[config.mk]
export PLATFORM = ihp-sg13g2
export DESIGN_NAME = l1_tag_mesi_ctrl
export DESIGN_NICKNAME = d
export VERILOG_FILES = /design/src/rtl/l1_tag_mesi_ctrl_pkg.sv /design/src/rtl/l1_tag_mesi_ctrl_lru_age_update.sv /design/src/rtl/l1_tag_mesi_ctrl.sv
export SDC_FILE = /design/constraint.sdc
export NUM_CORES = 2
export LEC_CHECK = 0
export BUFFER_PORTS_ARGS = -buffer_cell sg13g2_buf_2
export CORE_ASPECT_RATIO = 1.4
export CORE_MARGIN = 22
export CORE_UTILIZATION = 35
export DETAILED_ROUTE_END_ITERATION = 8
export GPL_ROUTABILITY_DRIVEN = 0
export RECOVER_POWER = 50
export SYNTH_ARGS = -nofsm -noshare
export SYNTH_HDL_FRONTEND = slang
export SYNTH_SLANG_ARGS = --single-unit
[constraint.sdc]
create_clock -name clk -period 6.5 [get_ports clk]
set_input_delay 0 -clock clk [delete_from_list [all_inputs] [get_ports clk]]
set_output_delay 0 -clock clk [all_outputs]
set_load 0.02 [all_outputs]
[src/rtl/l1_tag_mesi_ctrl_pkg.sv]
// Shared types and default geometry for the L1 tag/MESI controller.
package mypkg;
    localparam int DEF_ADDR_BITS   = 32;
    localparam int DEF_OFFSET_BITS = 6;
    localparam int DEF_INDEX_BITS  = 4;
    localparam int DEF_WAYS        = 4;
    localparam int DEF_CNT_W       = 32;

    typedef enum logic [3:0] {
        READ       = 4'd0,
        WRITE      = 4'd1,
        I_FETCH    = 4'd2,
        L2_INVAL   = 4'd3,
        L2_DATA_RQ = 4'd4,
        CLR        = 4'd8
    } cmd_e;

    typedef enum logic [1:0] {MESI_I, MESI_S, MESI_E, MESI_M} mesi_e;

    typedef enum logic [1:0] {MSG_READ, MSG_RFO, MSG_WRITEBACK, MSG_INVALIDATE} l2_msg_e;

    typedef enum logic [2:0] {ST_IDLE, ST_LOOKUP, ST_VICTIM_WB, ST_RESP, ST_CLEAR} fsm_e;
endpackage

[src/rtl/l1_tag_mesi_ctrl_lru_age_update.sv]
// Age-based LRU update: the touched way becomes youngest, younger ways age by one.
module lru_age_update #(
    parameter int WAYS = 4
) (
    input  logic [WAYS-1:0][$clog2(WAYS)-1:0] ages_in,
    input  logic [$clog2(WAYS)-1:0]           way,
    output logic [WAYS-1:0][$clog2(WAYS)-1:0] ages_out
);
    localparam int AW = $clog2(WAYS);

    always_comb begin
        // NOTE: default every always_comb output first so no path can infer a latch.
        ages_out = ages_in;
        for (int w = 0; w < WAYS; w++) begin
            if (AW'(w) == way)
                ages_out[w] = '0;
            else if (ages_in[w] < ages_in[way])
                ages_out[w] = ages_in[w] + AW'(1);
        end
    end
endmodule

[src/rtl/l1_tag_mesi_ctrl.sv]
// L1 tag array with MESI coherence state, age-based LRU, L2 messaging and statistics.
module l1_tag_mesi_ctrl
    import mypkg::*;
#(
    parameter int ADDR_BITS   = DEF_ADDR_BITS,
    parameter int OFFSET_BITS = DEF_OFFSET_BITS,
    parameter int INDEX_BITS  = DEF_INDEX_BITS,
    parameter int WAYS        = DEF_WAYS,
    parameter int CNT_W       = DEF_CNT_W
) (
    input  logic                    clk,
    input  logic                    rst_n,
    input  logic                    req_valid,
    output logic                    req_ready,
    input  logic [3:0]              req_cmd,
    input  logic [ADDR_BITS-1:0]    req_addr,
    output logic                    rsp_valid,
    output logic                    rsp_hit,
    output logic [$clog2(WAYS)-1:0] rsp_way,
    output logic                    rsp_err,
    output logic                    l2_msg_valid,
    output l2_msg_e                 l2_msg_type,
    output logic [ADDR_BITS-1:0]    l2_msg_addr,
    output logic [CNT_W-1:0]        read_cnt,
    output logic [CNT_W-1:0]        write_cnt,
    output logic [CNT_W-1:0]        hit_cnt,
    output logic [CNT_W-1:0]        miss_cnt
);
    localparam int SETS      = 1 << INDEX_BITS;
    localparam int AW        = $clog2(WAYS);
    localparam int LINE_BITS = ADDR_BITS - OFFSET_BITS;
    localparam int TAG_BITS  = LINE_BITS - INDEX_BITS;

    fsm_e                  fsm;
    logic [3:0]            cmd_q;
    logic [LINE_BITS-1:0]  line_q;
    logic [INDEX_BITS-1:0] set_q, clr_set;
    logic [TAG_BITS-1:0]   tag_q;

    logic [TAG_BITS-1:0]       tag_mem  [SETS][WAYS];
    mesi_e                     mesi_mem [SETS][WAYS];
    logic [WAYS-1:0][AW-1:0]   age_mem  [SETS];

    logic                    hit, inv_found, fill, do_wb, err, st_we, age_we, msg_v;
    logic [AW-1:0]           hit_way, inv_way, lru_way, victim_way, acc_way;
    mesi_e                   hit_st, vic_st, st_new;
    l2_msg_e                 msg_t;
    logic [ADDR_BITS-1:0]    line_addr, wb_addr;
    logic [WAYS-1:0][AW-1:0] ages_next;

    logic                    pend_hit;
    logic [AW-1:0]           pend_way;
    l2_msg_e                 pend_msg_t;
    logic [ADDR_BITS-1:0]    pend_msg_addr;

    assign req_ready = (fsm == ST_IDLE);
    assign set_q     = line_q[INDEX_BITS-1:0];
    assign tag_q     = line_q[LINE_BITS-1:INDEX_BITS];
    assign line_addr = {line_q, OFFSET_BITS'(0)};

    always_comb begin
        hit = 1'b0; hit_way = '0; inv_found = 1'b0; inv_way = '0; lru_way = '0;
        for (int w = 0; w < WAYS; w++) begin
            if (!hit && mesi_mem[set_q][w] != MESI_I && tag_mem[set_q][w] == tag_q) begin
                hit = 1'b1; hit_way = AW'(w);
            end
            if (!inv_found && mesi_mem[set_q][w] == MESI_I) begin
                inv_found = 1'b1; inv_way = AW'(w);
            end
            if (age_mem[set_q][w] == AW'(WAYS - 1))
                lru_way = AW'(w);
        end
    end

    assign victim_way = inv_found ? inv_way : lru_way;
    assign acc_way    = hit ? hit_way : victim_way;
    assign hit_st     = mesi_mem[set_q][hit_way];
    assign vic_st     = mesi_mem[set_q][victim_way];
    assign wb_addr    = {tag_mem[set_q][victim_way], set_q, OFFSET_BITS'(0)};
    assign do_wb      = fill && (vic_st == MESI_M);

    lru_age_update #(.WAYS(WAYS)) u_lru (
        .ages_in (age_mem[set_q]),
        .way     (acc_way),
        .ages_out(ages_next)
    );

    always_comb begin
        st_new = hit_st; st_we = 1'b0; age_we = 1'b0; fill = 1'b0;
        msg_v = 1'b0; msg_t = MSG_READ; err = 1'b0;
        case (cmd_q)
            READ, I_FETCH: begin
                age_we = 1'b1;
                if (!hit) begin
                    fill = 1'b1; st_we = 1'b1; st_new = MESI_E; msg_v = 1'b1; msg_t = MSG_READ;
                end
            end
            WRITE: begin
                age_we = 1'b1; st_we = 1'b1; st_new = MESI_M;
                if (!hit) begin
                    fill = 1'b1; msg_v = 1'b1; msg_t = MSG_RFO;
                end else if (hit_st == MESI_S) begin
                    msg_v = 1'b1; msg_t = MSG_INVALIDATE;
                end
            end
            L2_INVAL: if (hit) begin
                st_we = 1'b1; st_new = MESI_I;
                msg_v = (hit_st == MESI_M); msg_t = MSG_WRITEBACK;
            end
            L2_DATA_RQ: if (hit && (hit_st == MESI_M || hit_st == MESI_E)) begin
                st_we = 1'b1; st_new = MESI_S;
                msg_v = (hit_st == MESI_M); msg_t = MSG_WRITEBACK;
            end
            default: err = 1'b1;
        endcase
    end

    function automatic logic [CNT_W-1:0] sat_inc(input logic [CNT_W-1:0] v);
        return (&v) ? v : v + CNT_W'(1);
    endfunction

    // NOTE: tags need no reset; a line is only trusted when its reset-cleared MESI state is not I.
    always_ff @(posedge clk) begin
        if (fsm == ST_LOOKUP && fill)
            tag_mem[set_q][victim_way] <= tag_q;
    end

    always_ff @(posedge clk or negedge rst_n) begin
        if (!rst_n) begin
            fsm <= ST_IDLE;
            cmd_q <= '0; line_q <= '0; clr_set <= '0;
            rsp_valid <= 1'b0; rsp_hit <= 1'b0; rsp_way <= '0; rsp_err <= 1'b0;
            l2_msg_valid <= 1'b0; l2_msg_type <= MSG_READ; l2_msg_addr <= '0;
            pend_hit <= 1'b0; pend_way <= '0; pend_msg_t <= MSG_READ; pend_msg_addr <= '0;
            read_cnt <= '0; write_cnt <= '0; hit_cnt <= '0; miss_cnt <= '0;
            for (int s = 0; s < SETS; s++)
                for (int w = 0; w < WAYS; w++) begin
                    mesi_mem[s][w] <= MESI_I;
                    age_mem[s][w]  <= AW'(w);
                end
        end else begin
            rsp_valid    <= 1'b0;
            l2_msg_valid <= 1'b0;
            case (fsm)
                ST_IDLE: if (req_valid) begin
                    cmd_q   <= req_cmd;
                    line_q  <= req_addr[ADDR_BITS-1:OFFSET_BITS];
                    clr_set <= '0;
                    fsm     <= (req_cmd == CLR) ? ST_CLEAR : ST_LOOKUP;
                end
                ST_CLEAR: begin
                    for (int w = 0; w < WAYS; w++) begin
                        mesi_mem[clr_set][w] <= MESI_I;
                        age_mem[clr_set][w]  <= AW'(w);
                    end
                    read_cnt <= '0; write_cnt <= '0; hit_cnt <= '0; miss_cnt <= '0;
                    clr_set <= clr_set + INDEX_BITS'(1);
                    if (clr_set == INDEX_BITS'(SETS - 1)) begin
                        rsp_valid <= 1'b1; rsp_hit <= 1'b0; rsp_way <= '0; rsp_err <= 1'b0;
                        fsm <= ST_RESP;
                    end
                end
                ST_LOOKUP: begin
                    if (st_we)  mesi_mem[set_q][acc_way] <= st_new;
                    if (age_we) age_mem[set_q] <= ages_next;
                    if (cmd_q == READ || cmd_q == I_FETCH) read_cnt <= sat_inc(read_cnt);
                    if (cmd_q == WRITE) write_cnt <= sat_inc(write_cnt);
                    if (age_we) begin
                        if (hit) hit_cnt  <= sat_inc(hit_cnt);
                        else     miss_cnt <= sat_inc(miss_cnt);
                    end
                    if (do_wb) begin
                        // The writeback owns this cycle; the fill message waits for RESP.
                        l2_msg_valid <= 1'b1; l2_msg_type <= MSG_WRITEBACK; l2_msg_addr <= wb_addr;
                        pend_hit <= 1'b0; pend_way <= acc_way;
                        pend_msg_t <= msg_t; pend_msg_addr <= line_addr;
                        fsm <= ST_VICTIM_WB;
                    end else begin
                        rsp_valid <= 1'b1; rsp_hit <= hit && !err; rsp_way <= acc_way; rsp_err <= err;
                        l2_msg_valid <= msg_v; l2_msg_type <= msg_t; l2_msg_addr <= line_addr;
                        fsm <= ST_RESP;
                    end
                end
                ST_VICTIM_WB: begin
                    rsp_valid <= 1'b1; rsp_hit <= pend_hit; rsp_way <= pend_way; rsp_err <= 1'b0;
                    l2_msg_valid <= 1'b1; l2_msg_type <= pend_msg_t; l2_msg_addr <= pend_msg_addr;
                    fsm <= ST_RESP;
                end
                ST_RESP: fsm <= ST_IDLE;
                default: fsm <= ST_IDLE;
            endcase
        end
    end
endmodule
Yosys cells after proc, flatten, opt, wreduce, memory -nomap -nowiden

Memories as Yosys holds them, arrays and structs flattened.
Cells that the tools add are included.

$add $sub $neg: 9
$lt $le $gt $ge: 14
Equality and inequality tests: 36
Mux-type cells: 127
Bitwise logic cells: 21
Reductions and logical operators: 59

Operators with widths:

| operator              | count |
|---|---|
| $and 128x128->128     | 5 |
| $not 128->128         | 4 |
| $pmux 128 s2          | 2 |
| $mux 32               | 11 |
| $pmux 32 s2           | 5 |
| $bwmux 128            | 2 |
| $mux 128              | 2 |
| $demux 8 s4           | 6 |
| $add 32x1->32 const B | 4 |
| $and 64x64->64        | 2 |
| $not 64->64           | 2 |
| $or 128x128->128      | 1 |
| $or 64x64->64         | 2 |
| $reduce_and 32->1     | 4 |
| $eq 22x22->1          | 4 |
| $mux 88               | 1 |
| $mux 2                | 33 |
| $mux 22               | 3 |
| $bmux 8 s4            | 2 |
| $mux 8                | 7 |
| $bmux 22 s2           | 1 |
| $demux 22 s2          | 1 |
| $mux 1                | 29 |
| $ne 2x2->1 const B    | 11 |
| 49 further kinds      | 122 |

Flip-flop bits (word level): 491
Bits in writable memories: 1408
Word-level logic and storage cells: 413
Memories: 1

Memory list:

| name    | words | width | rd ports | clocked after Yosys merged registers in | wr ports | RTL line               | text |
|---|---|---|---|---|---|---|---|
| tag_mem | 16    | 88    | 1        | 0                                       | 1        | l1_tag_mesi_ctrl.sv:40 | `logic [TAG_BITS-1:0] tag_mem [SETS][WAYS];` |

Depth between registers and ports, before layout

Depth in word-level cells: 31
Depth in mapped cells: 26
Mapped depth without buffers: 14

Modules after synthesis

Synthesis repeated with hierarchy kept, for this count alone.

Cells, all modules: 8427
Area total of the unflattened synthesis: 179571.1 sq um

Modules (own cells, without submodules):

| module           | instances | cells each | area each (sq um) |
|---|---|---|---|
| l1_tag_mesi_ctrl | 1         | 8376       | 179003.2 |
| lru_age_update   | 1         | 51         | 567.8 |

Worst setup path after synthesis

OpenSTA, ideal clock, no wires.

Path kind: flip-flop to flip-flop
Start: register line_q[0]
End: register mesi_mem[73] in the netlist's numbering
Library setup time: 129 ps
Arrival time: 2717 ps
Required time: 6371 ps
Path slack: 3654 ps
Cell stages (with the launch flop): 24
Path buffers: 10
Clock period less this slack: 2846 ps
Path through: dfrbpq_1 -> buf_16 -> buf_16 -> buf_16 -> buf_16 -> mux4_1 -> mux2_1 -> xnor2_1 -> or4_1 -> a221oi_1 -> and4_1 -> buf_4 -> nor2_1 -> and2_1 -> buf_4 -> mux2_1 -> a221oi_1 -> buf_2 -> nand2b_2 -> buf_8 -> or2_2 -> buf_16 -> buf_16 -> o21ai_1

Cells in the longest elaborated chain, start to end: 31
Elaborated cells on any way between the ends: 90
Those cells by class: order compare (4); eq/ne (10); mux (43); bitwise (3); reduce/logical (29); memory (1)

Ends and longest elaborated chain:

| item                                                   | RTL line                | text |
|---|---|---|
| start, declared                                        | l1_tag_mesi_ctrl.sv:36  | `logic [LINE_BITS-1:0] line_q;` |
| start signal, assigned                                 | l1_tag_mesi_ctrl.sv:147 | `line_q <= req_addr[ADDR_BITS-1:OFFSET_BITS];` |
| branches (longest 31 deep; another with $mem_v2 16x88) | --                      |  |
| end signal, assigned by index                          | l1_tag_mesi_ctrl.sv:164 | `if (st_we) mesi_mem[set_q][acc_way] <= st_new;` |
| end, declared                                          | l1_tag_mesi_ctrl.sv:41  | `mesi_e mesi_mem [SETS][WAYS];` |

Parallel ways; which one is timed is not known. The select of a mux whose other input is x is not followed.
A chain may end at the register's enable or synchronous reset.

Worst setup path in the final report

Start: register line_q[0]
End: memory tag_mem[11][75] in the netlist's numbering

Cells in the longest elaborated chain, start to end: 24
Elaborated cells on any way between the ends: 65
Those cells by class: order compare (2); eq/ne (7); mux (27); bitwise (2); reduce/logical (26); memory (1)

Ends and longest elaborated chain:

| item                                                | RTL line |
|---|---|
| branches (longest 24 deep; another with $bmux 8 s4) | -- |
| end, declared                                       | l1_tag_mesi_ctrl.sv:40 |

Parallel ways; which one is timed is not known. The select of a mux whose other input is x is not followed.

==> flow_summary.ini <==
[outcome]
status = complete, no violations

[routing]
post_drt_wl_per_cell_um = 40.7
antenna_left = 0
drc = 0
firstDrtPassIters = 5
drtIter0Drc = 6048
routed_wl_um = 437000
vias_per_cell = 6.91
vias = 74300

[critical_path]
crit_path_end_kind = flip-flop
reg2reg_depth = 23
r2r-start = line_q[0]$_DFFE_PN0P_
required_ns = 6.79
reg2reg_to = tag_mem[11][75]$_DFFE_PP_
critPathKind = reg2reg
cp.arrival_ns = 6.05
worstPathMaxFanout = 8
r2r_slack_ns = 0.74
crit_path_start_kind = flip-flop

[die]
taps = 0
ios = 208
dieWidth_um = 644
dieHeight_um = 884
die_area_um2 = 569000
initial_core_util = 0.351
rows = 222
core_area_um2 = 503000

[clock_network]
cts_sinks = 1893
htreeDepth = 6
numCtsBuffers = 310
tritoncts = built
post_cts.repair.setup_buffers = 0
cts_resized = 0
cts.clk_slew.worst_paths_ns = 0.03
clock-root-buffer = buf_16
clk_latency_ns = 0.44
cts.path.max_buffers = 4
holdBufCountCts = 50

[timing]
rsz0062_at_grt = no
fin_worst_skew_ns = 0.0233
setup-tns-final_ns = 0
drv_slew = 0
min_period_ns = 5.76
finalSetupViolCount = 0
relSlewSlack = 0.465
drv_fanout = 0
tightestPinTransition_ns = 1.34
fin_crit_sh = 0.886
finalHoldViolations = 0
layout_setup_ws_ns = 0.742
max_freq_ghz = 0.174

[power_and_ir_drop]
power_density_nw_per_um2 = 206
ir_drop_uv = 9300
leakage_nw = 20200

[global_route]
top_usage_layer = Metal2
use_metal3 = 0.135
grt_start_max_net_pins = 9
gr-total-overflow = 0
grt_use_total = 0.0952
grt_util_metal4 = 0.0209
metal2_usage = 0.235
antenna_found_initial = 5
grt_pass1_vias = 71600
grt_pass1_wl_um = 616000

[synthesis]
synth_cells = 8696
ys_top_cells_by_count = dfrbpq_1 (1893), o21ai_1 (1487), nand2_1 (1326)
synth_top_cell_area_share = 0.526
yosysSeqAreaShare = 0.526
synth_seq_cells = 1893
syn_area_per_cell_um2 = 20.3
yosys_warnings = 1
synth_most_common_cell = dfrbpq_1
synth_ff_type = dfrbpq_1
synth.lib_cells_used.distinct = 46
netlist_area_um2 = 176000
ys_top_cells_by_area = dfrbpq_1 (53%), mux2_1 (10%), mux4_1 (7.8%)
yosysTopAreaCell = dfrbpq_1

[placed_design]
dp_hpwl_um = 343000
dp_cells = 10400
io_buffers = 195
place_ws_ns = 1.02

[hold_path]
holdPathEnd = line_q[0]$_DFFE_PN0P_
hold_depth = 3
min_from = req_addr[6]
min_path_type = in2reg

[job]
drv_cap = 0

[cells_and_area]
drive_gt1_frac = 0.0417
final_nets = 10800
utilization = 0.396
final_cells = 10800
area_delta_synth_final_pct = 12.8
-- cells in the final DEF, fill, tap and decap left out, types with 3 or more instances in the layout --
cell type and count:
mux2_2 3, nor4_1 22, tiehi 1408, nand2_1 1327, nor3_1 63, or2_1 37, a21o_1 29, buf_1 1251
nand3b_1 20, nor2_1 228, mux4_1 361, nand2b_1 110, dlygate4sd3_1 54, buf_4 8, nor4_2 12, dfrbpq_1 1893
buf_8 4, nand4_1 57, buf_2 83, mux2_1 1010, xnor2_1 95, and3_1 27, o21ai_1 1487, and4_1 21
buf_16 329, nand3_1 107, xor2_1 6, antennanp 3, or3_1 6, and2_1 111, a22oi_1 118, inv_1 103
a21oi_1 238, nor2b_1 41, tielo 6, a221oi_1 52, or4_1 12
-- metal layers --
layer / vias up / wire length (um)
Metal5: - / 919
Metal4: 135 / 42700
Metal3: 3471 / 174000
Metal2: 35700 / 220000
Metal1: 35000 / -
-- worst max-delay path by stage --
stage / end / depth (start not counted) / startpoint / slack (ns)
6_report: tag_mem[11][75]$_DFFE_PP_ / 23 / line_q[0]$_DFFE_PN0P_ / 0.74
5_1_grt: mesi_mem[34]$_DFFE_PN0P_ / 20 / line_q[0]$_DFFE_PN0P_ / 0.34
4_1_cts: tag_mem[5][66]$_DFFE_PP_ / 18 / line_q[0]$_DFFE_PN0P_ / 1.02
3_5_place_dp: tag_mem[1][72]$_DFFE_PP_ / 18 / line_q[0]$_DFFE_PN0P_ / 1.02
3_3_place_gp: tag_mem[6][83]$_DFFE_PP_ / 18 / line_q[0]$_DFFE_PN0P_ / 1.09
2_1_floorplan: mesi_mem[73]$_DFFE_PN0P_ / 23 / line_q[0]$_DFFE_PN0P_ / 3.65
-- registers in the layout, summed over array words and instances, names as in the netlist --
register	flops
l2_msg_addr	26
mesi_mem	128
fsm	3
pend_way	2
write_cnt	32
rsp_valid	1
miss_cnt	32
rsp_err	1
rsp_way	2
age_mem	128
pend_msg_t	2
hit_cnt	32
l2_msg_valid	1
line_q	26
l2_msg_type	2
read_cnt	32
pend_msg_addr	26
tag_mem	1408
cmd_q	4
rsp_hit	1
clr_set	4
-- kinds of logic (layout without fill, tap and decap cells) --
group | Yosys count | in the layout | share of synthesized area
buffers and inverters | 1195 | 1835 | 0.0794
flip-flops | 1893 | 1893 | 0.526
other | 2 | 1417 | 0.0000823
AND/OR/NAND/NOR | 2205 | 2205 | 0.102
AO/OA/AOI/OAI | 1926 | 1926 | 0.103
XOR/XNOR | 101 | 101 | 0.00831
multiplexers | 1374 | 1374 | 0.182
-- power breakdown --
part / switching (mW) / internal, mW / total (mW)
registers: 0.697 / 17.6 / 18.3
logic: 6.69 / 4.87 / 11.6
clock network: 3.75 / 7.37 / 11.1
-- worst max-delay path, cell delays in order, from the launching register on --
cell and delay (ns):
dfrbpq_1 0.51, buf_1 0.43, buf_1 0.39, buf_1 0.27, buf_1 0.34, mux4_1 0.32
mux2_1 0.16, mux2_1 0.26, xnor2_1 0.11, nand3_1 0.19, nor4_2 0.24, and4_1 0.28
nand2b_1 0.21, nor3_1 0.09, buf_1 0.26, nand2_1 0.27, buf_1 0.22, inv_1 0.12
nand2_1 0.20, buf_1 0.25, buf_1 0.15, buf_1 0.16, nand2_1 0.09, o21ai_1 0.05
-- per-stage QoR --
stage / hold slack (ns) / power, mW / cell area [um2]
2_1_floorplan: 0.0970 / 26.9 / 187000
3_3_place_gp: 0.198 / 29.6 / 184000
3_5_place_dp: 0.198 / 29.8 / 184000
4_1_cts: 0.00123 / 40.8 / 199000
5_1_grt: 0.00366 / 42.1 / 199000
6_report: 0.166 / 41.0 / 199000
-- final cells by class --
class / count / area [um2]
fillers: 30000 / 304000
flip-flops and latches: 1893 / 92700
multi-input cells: 5606 / 69600
clock buffers: 330 / 14900
repair buffers: 1399 / 10900
tie cells: 1414 / 10300
inverters: 106 / 586
diodes: 3 / 16.3
No activity file was read; power rests on OpenSTA's default activity.
